File: config.mk
export PLATFORM = asap7
export DESIGN_NAME = bounce_gen
export DESIGN_NICKNAME = d
export VERILOG_FILES = /design/src/rtl/bounce_gen_pkg.sv /design/src/rtl/lfsr16.sv /design/src/rtl/bounce_gen.sv
export SDC_FILE = /design/constraint.sdc
export NUM_CORES = 1
export LEC_CHECK = 0
export BUFFER_PORTS_ARGS = -buffer_cell BUFx2_ASAP7_75t_R
export CAP_MARGIN = 20
export CELL_PAD_IN_SITES_DETAIL_PLACEMENT = 0
export CELL_PAD_IN_SITES_GLOBAL_PLACEMENT = 1
export CORE_ASPECT_RATIO = 1.75
export CORE_MARGIN = 2
export CORE_UTILIZATION = 52
export CORNER = TC
export CTS_BUF_LIST = BUFx8_ASAP7_75t_R BUFx16f_ASAP7_75t_R
export DETAILED_ROUTE_END_ITERATION = 6
export GPL_TIMING_DRIVEN = 0
export PLACE_DENSITY = 0.84
export SLEW_MARGIN = 20
export SYNTH_ARGS = -nofsm -noshare
export SYNTH_HDL_FRONTEND = slang
export SYNTH_SLANG_ARGS = --single-unit
File: constraint.sdc
# times in ps, capacitances in fF
create_clock -name clk -period 460 [get_ports clk]
set_clock_uncertainty 10 [all_clocks]
set_input_delay 46 -clock clk [delete_from_list [all_inputs] [get_ports clk]]
set_output_delay 46 -clock clk [all_outputs]
set_load 5 [all_outputs]
File: src/rtl/bounce_gen_pkg.sv
// Shared types and constants for the bouncing pushbutton emulator.
// Holds the FSM state enum, the LFSR default seed, tap mask and step function.
package bounce_gen_pkg;

  typedef enum logic [1:0] {
    ST_IDLE,
    ST_BOUNCE,
    ST_SETTLE,
    ST_FIN
  } state_t;

  localparam logic [15:0] LFSR_DEFAULT_SEED = 16'hACE1;

  // x^16+x^14+x^13+x^11+1 as left-shift taps: bits 15,13,12,10
  localparam logic [15:0] LFSR_TAPS = 16'hB400;

  // Longest settle count minus one fits in this many bits
  localparam int SET_W = 20;

  localparam int TOG_W = 5;

  function automatic logic [15:0] lfsr_next(
    input logic [15:0] s
  );
    return {s[14:0], ^(s & LFSR_TAPS)};
  endfunction

endpackage

File: src/rtl/lfsr16.sv
// 16-bit Fibonacci LFSR with synchronous reset, seed load and step enable.
// Ports: clk, rst, load, seed[15:0], step, q[15:0]; a zero seed maps to the default.
module lfsr16
  import bounce_gen_pkg::*;
(
  input  logic        clk,
  input  logic        rst,
  input  logic        load,
  input  logic [15:0] seed,
  input  logic        step,
  output logic [15:0] q
);

  logic [15:0] seed_fix;

  // All-zero is the lock-up state of an XOR LFSR
  assign seed_fix = (seed == 16'h0000)
                  ? LFSR_DEFAULT_SEED
                  : seed;

  always_ff @(posedge clk) begin
    if (rst) begin
      q <= LFSR_DEFAULT_SEED;
    end else if (load) begin
      q <= seed_fix;
    end else if (step) begin
      q <= lfsr_next(q);
    end
  end

endmodule

File: src/rtl/bounce_gen.sv
// Emulated bouncing pushbutton: on request, glitches pb with random gaps then settles.
// Ports: clk, rst, req_valid/req_press/req_ready, seed_load/seed, pb, busy, done.
module bounce_gen
  import bounce_gen_pkg::*;
#(
  parameter int BOUNCES    = 3,
  parameter int GAP_W      = 10,
  parameter int SETTLE     = 4096,
  parameter int ACTIVE_LOW = 1
) (
  input  logic        clk,
  input  logic        rst,
  input  logic        req_valid,
  input  logic        req_press,
  output logic        req_ready,
  input  logic        seed_load,
  input  logic [15:0] seed,
  output logic        pb,
  output logic        busy,
  output logic        done
);

  localparam logic [TOG_W-1:0] N_TOG =
    TOG_W'(2 * BOUNCES + 1);
  localparam logic [SET_W-1:0] SET_M1 =
    SET_W'(SETTLE - 1);
  localparam logic PB_REL = (ACTIVE_LOW != 0);

  state_t state;
  state_t state_n;

  logic pb_n;
  logic busy_n;
  logic done_n;
  logic ready_n;
  logic pressed;
  logic pressed_n;

  logic [GAP_W-1:0] gap_cnt;
  logic [GAP_W-1:0] gap_cnt_n;
  logic [SET_W-1:0] set_cnt;
  logic [SET_W-1:0] set_cnt_n;
  logic [TOG_W-1:0] tog_cnt;
  logic [TOG_W-1:0] tog_cnt_n;

  logic        accept;
  logic        tog;
  logic        ld;
  logic [15:0] q;
  logic        unused_q;

  assign accept = (state == ST_IDLE)
                & req_valid
                & req_ready;

  // Seed is honoured only while idle; it lands
  // on the acceptance edge so it sets gap 1
  assign ld = seed_load & (state == ST_IDLE);

  assign tog = (state == ST_BOUNCE)
             & (gap_cnt == '0);

  // Only the low GAP_W bits feed the gap
  assign unused_q = ^q;

  lfsr16 u_lfsr (
    .clk  (clk),
    .rst  (rst),
    .load (ld),
    .seed (seed),
    .step (tog),
    .q    (q)
  );

  always_comb begin
    state_n   = state;
    pb_n      = pb;
    pressed_n = pressed;
    gap_cnt_n = gap_cnt;
    set_cnt_n = set_cnt;
    tog_cnt_n = tog_cnt;
    done_n    = 1'b0;

    unique case (state)
      ST_IDLE: begin
        if (accept) begin
          pressed_n = req_press;
          tog_cnt_n = '0;
          // Zero gap makes toggle 1 land on
          // the edge right after acceptance
          gap_cnt_n = '0;
          if (req_press == pressed) begin
            state_n = ST_FIN;
            done_n  = 1'b1;
          end else begin
            state_n = ST_BOUNCE;
          end
        end
      end

      ST_BOUNCE: begin
        if (tog) begin
          pb_n      = ~pb;
          tog_cnt_n = tog_cnt + 1'b1;
          // Counts down to zero, so the next
          // toggle is 1+q[GAP_W-1:0] away
          gap_cnt_n = q[GAP_W-1:0];
          if (tog_cnt_n == N_TOG) begin
            state_n   = ST_SETTLE;
            set_cnt_n = SET_M1;
          end
        end else begin
          gap_cnt_n = gap_cnt - 1'b1;
        end
      end

      ST_SETTLE: begin
        if (set_cnt == '0) begin
          state_n = ST_FIN;
          done_n  = 1'b1;
        end else begin
          set_cnt_n = set_cnt - 1'b1;
        end
      end

      ST_FIN: begin
        state_n = ST_IDLE;
      end

      default: begin
        state_n = ST_IDLE;
      end
    endcase

    busy_n  = (state_n != ST_IDLE);
    ready_n = (state_n == ST_IDLE);
  end

  always_ff @(posedge clk) begin
    if (rst) begin
      state     <= ST_IDLE;
      pb        <= PB_REL;
      pressed   <= 1'b0;
      busy      <= 1'b0;
      done      <= 1'b0;
      req_ready <= 1'b0;
      gap_cnt   <= '0;
      set_cnt   <= '0;
      tog_cnt   <= '0;
    end else begin
      state     <= state_n;
      pb        <= pb_n;
      pressed   <= pressed_n;
      busy      <= busy_n;
      done      <= done_n;
      req_ready <= ready_n;
      gap_cnt   <= gap_cnt_n;
      set_cnt   <= set_cnt_n;
      tog_cnt   <= tog_cnt_n;
    end
  end

endmodule

==> results by group, run 1 <==
Yosys
  – Syn nets: 416
  – Syn Inst Count: 395
  – Mean post-synth cell area: 0.128 sq um
  – Yosys warns: 1
  – Async S/R FF share, synth: 0
  – Synth cell types: 38
  – Top-area cell type share of the netlist area: 0.336
  – Flops & latches, synth: 58
  – Seq/Total Area, Yosys: 0.336
  – Synthesized area: 50.4 sq um
  – Most area-consuming cells after synthesis: DFFHQNx1 34%, OA211x2 4.6%, NAND2x1 4.2%
  – Most frequently used flop master after synthesis: DFFHQNx1
  – Synth area leader: DFFHQNx1

GRT
  – Most used routing layer: M3
  – GRT overflow: 0
  – Vias in the first global route: 3649
  – Grt M2 use: 0.127
  – First-pass GRT wire length: 1800 um
  – M3 global-route usage: 0.172
  – GRT Total Usage: 0.0717
  – Largest net degree at the start of global routing: 11
  – Routing usage on M4: 0.0185

Finish
  – Area growth syn-to-layout: 13.3%
  – Antenna Cells: 0
  – Layout Nets: 450
  – Commonest cells after routing, fill and taps aside: 58 x DFFHQNx1, 43 x INVx1, 41 x BUFx2, 24 x NAND2x1, 22 x OR3x1
  – Post-route design area: 57.1 sq um
  – Most common cell after layout, fill and taps aside: DFFHQNx1
  – Fraction of layout instances using a drive strength above 1: 0.339

Placed design
  – Post-DP HPWL: 866 um
  – Port buffer count: 23
  – Cell Area, Placed: 54.8 sq um
  – GP Congestion: 0.599

STA
  – Final Setup Violations: 0
  – Minimum clock period: 339 ps
  – Final Hold Fails: 0
  – Setup TNS: 0 ps
  – RSZ-0062 raised after global routing: false
  – Fin. max-slew vios: 0
  – Least-Margin Pin Slew: 95.5 ps
  – Rel. slew slack: 0.702
  – Fmax achieved: 2950 MHz
  – Final worst-path cycle share: 0.736

Power
  – Leakage: 48.7 nW
  – Cell Pwr Density: 16400 nW/um^2
  – Peak supply drop: 3.87 mV
  – Total power: 938 uW

Routing
  – Final wirelength: 1140 um
  – Via-to-Cell Ratio: 7.20
  – DRT antenna net count: 0
  – DR iter-0 viols: 107
  – DR DRC count: 0
  – Drt first pass iters: 3
  – Via Count: 3800
  – WL/cell: 2.16 um

Worst setup path
  – Worst EP required: 490 ps
  – Internal reg-to-reg setup slack: 121 ps
  – R2R Path End: set_cnt[8]
  – CP arrival: 369 ps
  – Reg2reg path depth: 6
  – Crit path max fanout: 10
  – Worst setup SP type: flip-flop
  – Critical path capture point type: flip-flop
  – Crit Path Category: flip-flop to flip-flop
  – Beginning of the critical path: gap_cnt[0]
  – Worst flop-to-flop path startpoint: gap_cnt[0]

Floorplanning
  – Top-level I/O count: 25
  – Die footprint: 195 sq um
  – Initial core utilization: 0.541
  – Std cell rows: 47
  – Die X: 11.4 um
  – Die extent in y: 17.0 um
  – Core ar.: 93.2 sq um

Clocking
  – CTS buffer count: 9
  – CTS H-tree depth: 3
  – CTS max path bufs: 2
  – CTS tree: done
  – CTS sink count: 58
  – Hold buffers post-CTS: 0
  – Clock root buffer: BUFx8
  – Cts repair resizes: 0
  – Clk slew on worst S/H paths: 14 ps
  – Post-CTS Setup Bufs: 0
  – Clk Latency, worst-skew pair: 53 ps

Worst hold path
  – Min-delay src: seed[7]
  – Worst hold endpoint: u_lfsr.q[7]
  – Worst min path class: input pin to flip-flop
  – Hold Path Stages: 3

Flow run
  – Maxcap violations: 0

Status
  – Status: finished, final reports clean
[through the flow]
stage | util | setup slack (ps) | instances | hold slack, ps
after detailed placement | 0.588 | 123 | 512 | 58.4
after global placement | 0.588 | 125 | 512 | 58.6
final | 0.613 | 121 | 528 | 10.6
after global routing | 0.613 | 115 | 528 | 9.07
after CTS | 0.613 | 125 | 528 | 9.07
after floorplan | - | 149 | 395 | 44.3
[critical path, cell delays in order (launching register included)]
cell and delay (ps):
DFFHQNx1 74, AND4x2 54, AND5x2 54, AO21x1 32, AND3x2 42, BUFx6f 27, OA211x2 28
[synth_stat cells (11+ instances only)]
| cell | n |
|---|---|
| AND2x2 | 19 |
| AND3x1 | 20 |
| AND4x1 | 14 |
| AO21x1 | 17 |
| AOI21x1 | 12 |
| BUFx2 | 18 |
| DFFHQNx1 | 58 |
| INVx1 | 41 |
| NAND2x1 | 24 |
| NOR2x1 | 21 |
| OA211x2 | 20 |
| OA21x2 | 19 |
| OR2x2 | 11 |
| OR3x1 | 22 |
[kinds of logic (layout without fill, tap and decap cells)]
| group | count (synthesis) | count (layout) | synth area share |
|---|---|---|---|
| xor gates and xnor gates | 9 | 9 | 0.0286 |
| and+or+nand+nor | 162 | 162 | 0.317 |
| buffers and inverters | 62 | 101 | 0.0691 |
| AOI/OAI and AO/OA | 104 | 104 | 0.250 |
| DFF | 58 | 58 | 0.336 |
[power breakdown]
part	total, mW	internal, mW	switching (mW)
logic	0.516	0.227	0.288
clock network	0.146	0.0896	0.0569
registers	0.276	0.229	0.0467
total	0.938	0.546	0.392
[worst max-delay path by stage]
| stage | to |
|---|---|
| global route | set_cnt[8] |
| floorplan | set_cnt[8] |
| finish | set_cnt[8] |
| global placement | set_cnt[8] |
| detailed placement | set_cnt[8] |
| CTS | set_cnt[8] |
[metal layers]
layer	vias up	share of wire	wire, um
M6	0	0	0
M5	0	0.037	42
M7	-	0	0
M4	36	0.059	67
M3	184	0.57	650
M1	1504	-	-
M2	2076	0.33	378
[sequential cells by signal (all words and copies together), names as in the netlist]
signal	cells
busy	1
done	1
pb	1
pressed	1
state	2
u_lfsr.q	16
req_ready	1
set_cnt	20
tog_cnt	5
gap_cnt	10
[area by class of cell]
class / instances / area [sq um]
sequential: 58 / 16.9
timing repair buffer: 23 / 1.68
tap: 94 / 2.74
clock buffer: 12 / 2.10
multi-input combinational: 275 / 30.0
buffer: 21 / 1.69
inverter: 41 / 1.79
clock inverter: 4 / 0.204
fill: 530 / 36.1
No activity file was read; power rests on OpenSTA's default activity.
==> run 2: changes to the inputs <==
--- a/config.mk
+++ b/config.mk
@@ -5,18 +5,19 @@
 export SDC_FILE = /design/constraint.sdc
 export NUM_CORES = 1
 export LEC_CHECK = 0
+export ABC_AREA = 1
 export BUFFER_PORTS_ARGS = -buffer_cell BUFx2_ASAP7_75t_R
 export CAP_MARGIN = 20
 export CELL_PAD_IN_SITES_DETAIL_PLACEMENT = 0
 export CELL_PAD_IN_SITES_GLOBAL_PLACEMENT = 1
 export CORE_ASPECT_RATIO = 1.75
 export CORE_MARGIN = 2
-export CORE_UTILIZATION = 52
+export CORE_UTILIZATION = 49
 export CORNER = TC
 export CTS_BUF_LIST = BUFx8_ASAP7_75t_R BUFx16f_ASAP7_75t_R
 export DETAILED_ROUTE_END_ITERATION = 6
 export GPL_TIMING_DRIVEN = 0
-export PLACE_DENSITY = 0.84
+export PLACE_DENSITY = 0.81
 export SLEW_MARGIN = 20
 export SYNTH_ARGS = -nofsm -noshare
 export SYNTH_HDL_FRONTEND = slang
==> constraint.sdc (replaced) <==
# times in ps, capacitances in fF
create_clock -name clk -period 320 [get_ports clk]
set_clock_uncertainty 10 [all_clocks]
set_input_delay 32 -clock clk [delete_from_list [all_inputs] [get_ports clk]]
set_output_delay 32 -clock clk [all_outputs]
set_load 5 [all_outputs]
==> results by group, run 2 <==
Status
  – Status: finished, final reports clean (unchanged)

Clocking
  – CTS H-tree depth: 3 (unchanged)
  – CTS tree: done (unchanged)
  – CTS sink count: 58 (unchanged)
  – Clock root buffer: BUFx8 (unchanged)
  – CTS buffer count: 9 (unchanged)
  – CTS max path bufs: 2 (unchanged)
  – Clk Latency, worst-skew pair: 52 ps (was 53 ps)
  – Clk slew on worst S/H paths: 14 ps (about the same)

STA
  – RSZ-0062 raised after global routing: false (unchanged)
  – Fmax achieved: 3230 MHz (was 2950 MHz)
  – Final worst setup slack: 10.7 ps (was 121 ps)
  – Minimum clock period: 309 ps (was 339 ps)
  – Final Hold Fails: 0 (unchanged)
  – Final Setup Violations: 0 (unchanged)
  – Rel. slew slack: 0.759 (was 0.702)
  – Setup TNS: 0 ps (unchanged)
  – Final worst-path cycle share: 0.967 (was 0.736)
  – Least-Margin Pin Slew: 77.1 ps (was 95.5 ps)
  – Fin. max-slew vios: 0 (unchanged)

Yosys
  – Async S/R FF share, synth: 0 (unchanged)
  – Synth cell count leaders: 68 x NAND2x1, 58 x DFFHQNx1, 41 x AOI21x1, 41 x INVx1, 39 x NOR2x1 (was 58 x DFFHQNx1, 41 x INVx1, 24 x NAND2x1)
  – Top-area cell type share of the netlist area: 0.322 (was 0.336)
  – Syn Inst Count: 423 (was 395)
  – Seq/Total Area, Yosys: 0.322 (was 0.336)
  – Main combinational cell family by area after synthesis: simple AND/OR/NAND/NOR gates (unchanged)
  – Mean post-synth cell area: 0.124 sq um (was 0.128 sq um)
  – Count leader, synth: NAND2x1 (was DFFHQNx1)
  – Post-synthesis compound-gate area fraction: 0.273 (was 0.250)
  – Yosys warns: 1 (unchanged)
  – Flops & latches, synth: 58 (unchanged)
  – Most area-consuming cells after synthesis: DFFHQNx1 32%, NAND2x1 11%, AOI21x1 9.1% (was DFFHQNx1 34%, OA211x2 4.6%, NAND2x1 4.2%)
  – Most frequently used flop master after synthesis: DFFHQNx1 (unchanged)
  – Synthesized area: 52.5 sq um (was 50.4 sq um)
  – Syn nets: 444 (was 416)
  – Synth cell types: 33 (was 38)
  – Post-synthesis xor/xnor area fraction: 0.0458 (was 0.0286)
  – Synth area leader: DFFHQNx1 (unchanged)
  – Adder-Cell Fraction of Synth Area: 0 (unchanged)
  – Simple-gate portion of the synthesized area: 0.295 (was 0.317)

Finish
  – Antenna Cells: 0 (unchanged)
  – Most common cell after layout, fill and taps aside: NAND2x1 (was DFFHQNx1)
  – Area growth syn-to-layout: 16.4% (was 13.3%)
  – Fraction of layout instances using a drive strength above 1: 0.300 (was 0.339)
  – Largest register FFs: 20 (unchanged)
  – Fin cells: 580 (was 528)
  – Layout Nets: 496 (was 450)
  – Commonest cells after routing, fill and taps aside: 66 x NAND2x1, 58 x DFFHQNx1, 42 x INVx1, 41 x AOI21x1, 41 x BUFx2 (was 58 x DFFHQNx1, 43 x INVx1, 41 x BUFx2, 24 x NAND2x1, 22 x OR3x1)
  – Most flop-heavy register: set_cnt (unchanged)
  – Post-route design area: 61.1 sq um (was 57.1 sq um)
  – Biggest regs: set_cnt: 20 flops, u_lfsr.q: 16 flops, gap_cnt: 10 flops (unchanged)

Worst setup path
  – Beginning of the critical path: set_cnt[2] (was gap_cnt[0])
  – Worst setup SP type: flip-flop (unchanged)
  – Internal reg-to-reg setup slack: 11 ps (was 121 ps)
  – Crit path max fanout: 10 (unchanged)
  – Worst EP required: 347 ps (was 490 ps)
  – Critical path capture point type: flip-flop (unchanged)
  – CP arrival: 337 ps (was 369 ps)
  – Worst setup path endpoint: set_cnt[7] (was set_cnt[8])
  – R2R Path End: set_cnt[7] (was set_cnt[8])
  – Worst flop-to-flop path startpoint: set_cnt[2] (was gap_cnt[0])
  – Crit Path Category: flip-flop to flip-flop (unchanged)
  – Reg2reg path depth: 10 (was 6)

Routing
  – M4 WL: 46 um (was 67 um)
  – M3 routed WL: 611 um (was 650 um)
  – Final wirelength: 1010 um (was 1140 um)
  – Routed length on M2: 336 um (was 378 um)
  – DRT antenna net count: 0 (unchanged)
  – DR iter-0 viols: 100 (was 107)
  – DR DRC count: 0 (unchanged)
  – Via-to-Cell Ratio: 6.04 (was 7.20)
  – Via Count: 3505 (was 3800)
  – WL/cell: 1.74 um (was 2.16 um)
  – Drt first pass iters: 3 (unchanged)

Placed design
  – Port buffer count: 24 (was 23)
  – Cell Area, Placed: 57.2 sq um (was 54.8 sq um)
  – Place WS: -39.7 ps (was 123 ps)
  – Post-Place Cells: 547 (was 512)
  – Post-DP HPWL: 810 um (was 866 um)
  – GP Congestion: 0.569 (was 0.599)

Floorplanning
  – Die X: 11.8 um (was 11.4 um)
  – Initial core utilization: 0.504 (was 0.541)
  – Die footprint: 209 sq um (was 195 sq um)
  – Core ar.: 104 sq um (was 93.2 sq um)
  – Die extent in y: 17.7 um (was 17.0 um)
  – Top-level I/O count: 25 (unchanged)
  – Std cell rows: 50 (was 47)

GRT
  – First-pass GRT wire length: 1660 um (was 1800 um)
  – Vias in the first global route: 3608 (was 3649)
  – GRT Total Usage: 0.0613 (was 0.0717)
  – GRT overflow: 0 (unchanged)
  – Largest net degree at the start of global routing: 11 (unchanged)

Power
  – Peak supply drop: 6.23 mV (was 3.87 mV)
  – Cell Pwr Density: 28900 nW/um^2 (was 16400 nW/um^2)
  – Leakage: 52.5 nW (was 48.7 nW)

Flow run
  – Maxcap violations: 0 (unchanged)

Worst hold path
  – Min-delay src: req_press (was seed[7])
  – Worst min path class: input pin to flip-flop (unchanged)
==> run 2: changes by cell type in the layout (fill, tap and decap cells not counted), moves of 9 or more <==
cell / delta
AND3x1: -13
AND4x1: -12
AND5x1: -9
AOI21x1: +29
NAND2x1: +42
NOR2x1: +17
OA211x2: -17
OAI21x1: +14
OR2x2: -9
OR3x1: -9
==> run 2: power breakdown <==
part / internal (mW) / switching (mW) / total [mW]
logic: 0.482 / 0.648 / 1.13
registers: 0.353 / 0.0747 / 0.428
clock network: 0.129 / 0.0804 / 0.209
==> run 2: final cells by class <==
class / count / area [sq um]
fillers: 621 / 43.1
clock inverters: 4 / 0.204
flip-flops and latches: 58 / 16.9
repair buffers: 41 / 3.18
multi-input cells: 308 / 32.4
inverters: 43 / 1.95
plain buffers: 14 / 1.44
well taps: 100 / 2.92
clock buffers: 12 / 2.10
==> run 2: what timing repair did <==
action                                  4_1_cts  5_1_grt
hold buffers                                  8        0
pin swaps                                     6        0
setup buffers                                 6        3
hold endpoints to repair                      8        0
gates resized for setup                       3        1
endpoints found under the setup margin       41       16
gates cloned                                  0        0
==> run 2: how the worst min path moves through the flow <==
stage	end	depth (start not counted)
5_1_grt	pressed	2
2_1_floorplan	u_lfsr.q[10]	2
4_1_cts	pressed	2
3_3_place_gp	u_lfsr.q[10]	3
6_report	pressed	2
3_5_place_dp	u_lfsr.q[10]	3
==> run 2: logic make-up after synthesis <==
| group | Yosys count |
|---|---|
| AO/OA/AOI/OAI | 128 |
| XOR/XNOR | 15 |
| buffers and inverters | 57 |
| flip-flops | 58 |
| AND/OR/NAND/NOR | 165 |
==> run 2: through the flow <==
step	hold WS [ps]	utilization	power [mW]
floorplan	28.3	-	1.39
global placement	47.6	0.549	1.50
detailed placement	48.3	0.549	1.50
CTS	2.60	0.584	1.77
global route	0.802	0.586	1.83
finish	4.26	0.586	1.77
==> run 2: per-layer routing <==
layer,vias to the layer above,part of all wire,track usage
M1,1509,-,-
M2,1912,0.33,0.102
M7,-,0,0
M4,16,0.045,0.0217
M6,0,0,0
M5,0,0.017,0.0157
M3,68,0.60,0.152
==> run 2: worst max-delay path, cell delays in order (launching register included) <==
cell and delay [ps]:
DFFHQNx1 65, NAND2x1 32, NOR2x2 25, NAND2x2 28, NOR2x2 21, AOI21x1 23
NAND2x2 23, INVx4 17, BUFx12f 22, NAND2x1 11, AOI21x1 12
==> run 3: changes to the inputs <==
--- a/config.mk
+++ b/config.mk
@@ -5,7 +5,6 @@
 export SDC_FILE = /design/constraint.sdc
 export NUM_CORES = 1
 export LEC_CHECK = 0
-export ABC_AREA = 1
 export BUFFER_PORTS_ARGS = -buffer_cell BUFx2_ASAP7_75t_R
 export CAP_MARGIN = 20
 export CELL_PAD_IN_SITES_DETAIL_PLACEMENT = 0
@@ -17,7 +16,7 @@
 export CTS_BUF_LIST = BUFx8_ASAP7_75t_R BUFx16f_ASAP7_75t_R
 export DETAILED_ROUTE_END_ITERATION = 6
 export GPL_TIMING_DRIVEN = 0
-export PLACE_DENSITY = 0.81
+export PLACE_DENSITY = 0.8
 export SLEW_MARGIN = 20
 export SYNTH_ARGS = -nofsm -noshare
 export SYNTH_HDL_FRONTEND = slang
==> results by group, run 3 (synthesis results as in run 1) <==
Worst setup path
  – Crit path max fanout: 10 (unchanged)
  – Reg2reg path depth: 6 (was 10)
  – Worst setup SP type: flip-flop (unchanged)
  – Worst EP required: 357 ps (was 347 ps)
  – CP arrival: 350 ps (was 337 ps)
  – Crit Path Category: flip-flop to flip-flop (unchanged)
  – Worst-path cell chain: AND4x1 -> NAND2x1 -> OR5x1 -> AND3x4 -> BUFx12f -> OA211x2 (was NAND2x1 -> NOR2x2 -> NAND2x2 -> NOR2x2 -> AOI21x1 -> NAND2x2 -> INVx4 -> BUFx12f -> NAND2x1 -> AOI21x1)
  – Critical path capture point type: flip-flop (unchanged)
  – Worst path max stage delay: 71 ps (was 65 ps)
  – CP max-delay cell: DFFHQNx2 (was DFFHQNx1)

Routing
  – M4 WL: 70 um (was 46 um)
  – WL/cell: 2.14 um (was 1.74 um)
  – DRT antenna net count: 0 (unchanged)
  – Via-to-Cell Ratio: 7.25 (was 6.04)
  – M3 routed WL: 686 um (was 611 um)
  – Routed length on M2: 384 um (was 336 um)
  – Via Count: 3994 (was 3505)
  – Final wirelength: 1180 um (was 1010 um)
  – DR DRC count: 0 (unchanged)
  – DR iter-0 viols: 116 (was 100)
  – Drt first pass iters: 4 (was 3)

Floorplanning
  – Die X: 11.7 um (was 11.8 um)
  – Initial core utilization: 0.500 (was 0.504)
  – Top-level I/O count: 25 (unchanged)
  – Die footprint: 203 sq um (was 209 sq um)
  – Die extent in y: 17.4 um (was 17.7 um)
  – Core ar.: 101 sq um (was 104 sq um)
  – Std cell rows: 49 (was 50)

Clocking
  – Clk Latency, worst-skew pair: 53 ps (was 52 ps)
  – Clk slew on worst S/H paths: 14 ps (about the same)
  – CTS max path bufs: 2 (unchanged)
  – CTS sink count: 58 (unchanged)
  – CTS buffer count: 9 (unchanged)
  – CTS tree: done (unchanged)
  – Clock root buffer: BUFx8 (unchanged)
  – CTS H-tree depth: 3 (unchanged)

GRT
  – Vias in the first global route: 3647 (was 3608)
  – Largest net degree at the start of global routing: 11 (unchanged)
  – GRT overflow: 0 (unchanged)
  – GRT Total Usage: 0.0705 (was 0.0613)
  – First-pass GRT wire length: 1830 um (was 1660 um)

Finish
  – Most common cell after layout, fill and taps aside: DFFHQNx1 (was NAND2x1)
  – Commonest cells after routing, fill and taps aside: 55 x DFFHQNx1, 43 x BUFx2, 41 x INVx1, 24 x NAND2x1, 21 x OR3x1 (was 66 x NAND2x1, 58 x DFFHQNx1, 42 x INVx1, 41 x AOI21x1, 41 x BUFx2)
  – Fraction of layout instances using a drive strength above 1: 0.384 (was 0.300)
  – Biggest regs: set_cnt: 20 flops, u_lfsr.q: 16 flops, gap_cnt: 10 flops (unchanged)
  – Most flop-heavy register: set_cnt (unchanged)
  – Finished Core Util: 0.591 (was 0.586)
  – Antenna Cells: 0 (unchanged)
  – Largest register FFs: 20 (unchanged)
  – Layout Nets: 469 (was 496)
  – Area growth syn-to-layout: 18.1% (was 16.4%)
  – Post-route design area: 59.5 sq um (was 61.1 sq um)

Worst hold path
  – Worst min path class: input pin to flip-flop (unchanged)
  – Hold Path Stages: 2 (unchanged)

Flow run
  – Maxcap violations: 0 (unchanged)

STA
  – RSZ-0062 raised after global routing: true (was false)
  – Hold WS: 5.13 ps (was 4.26 ps)
  – Final Hold Fails: 0 (unchanged)
  – Final worst setup slack: 7.38 ps (was 10.7 ps)
  – Least-Margin Pin Slew: 97.8 ps (was 77.1 ps)
  – Final worst-path cycle share: 0.977 (was 0.967)
  – Rel. slew slack: 0.694 (was 0.759)
  – Fmax achieved: 3200 MHz (was 3230 MHz)
  – Final Setup Violations: 0 (unchanged)
  – Fin. max-slew vios: 0 (unchanged)
  – Minimum clock period: 313 ps (was 309 ps)

Placed design
  – Port buffer count: 23 (was 24)
  – Post-DP HPWL: 869 um (was 810 um)
  – Place WS: -18.1 ps (was -39.7 ps)
  – GP Congestion: 0.583 (was 0.569)
  – Cell Area, Placed: 54.9 sq um (was 57.2 sq um)

Status
  – Status: finished, final reports clean (unchanged)

Power
  – Peak supply drop: 5.51 mV (was 6.23 mV)
  – Cell Pwr Density: 24100 nW/um^2 (was 28900 nW/um^2)
  – Leakage: 53.0 nW (was 52.5 nW)
  – Total power: 1.44 mW (was 1.77 mW)
-- run 3: final cells by class --
| cell class | instances | area (sq um) |
|---|---|---|
| well taps | 98 | 2.86 |
| plain buffers | 21 | 1.81 |
| flip-flops and latches | 58 | 17.0 |
| clock inverters | 2 | 0.102 |
| clock buffers | 14 | 2.45 |
| repair buffers | 42 | 3.37 |
| inverters | 41 | 1.81 |
| fillers | 555 | 41.2 |
| multi-input cells | 275 | 30.2 |
-- run 3: final timing paths --
kind,slack [ps],start,endpoint
max,7,set_cnt[13],set_cnt[9]
min reg2reg,59,set_cnt[17],set_cnt[17]
max reg2reg,7,set_cnt[13],set_cnt[9]
min,5,req_press,pressed
-- run 3: repair_timing --
item                                    CTS  global route
pin swaps                                 1             5
gates resized for setup                   1             8
hold endpoints to repair                  2             0
hold buffers                              2             0
endpoints found under the setup margin   11            12
setup buffers                             8             9
-- run 3: per-layer routing --
| layer | up-vias | share of wire | GRT usage |
|---|---|---|---|
| M7 | - | 0 | 0 |
| M5 | 0 | 0.034 | 0.0234 |
| M2 | 2211 | 0.33 | 0.124 |
| M6 | 0 | 0 | 0 |
| M3 | 211 | 0.58 | 0.172 |
| M1 | 1542 | - | - |
| M4 | 30 | 0.059 | 0.0167 |
-- run 3: per-stage QoR --
step / std cells / TNS, ps
2_1_floorplan: 395 / 0
3_3_place_gp: 516 / -95.1
3_5_place_dp: 516 / -118
4_1_cts: 542 / 0
5_1_grt: 551 / -3.08
6_report: 551 / 0
-- run 3: power breakdown --
| group | internal (mW) | total (mW) | switching [mW] |
|---|---|---|---|
| clock | 0.148 | 0.232 | 0.0835 |
| sequential | 0.330 | 0.386 | 0.0557 |
| combinational | 0.377 | 0.820 | 0.444 |
| total | 0.855 | 1.44 | 0.583 |
-- run 3: worst max-delay path: cells and delay by family (launching register included) --
kind                   cells  cell delay (ps)
AND/OR/NAND/NOR            4              167
flip-flops                 1               71
AO/OA/AOI/OAI              1               32
buffers and inverters      1               23
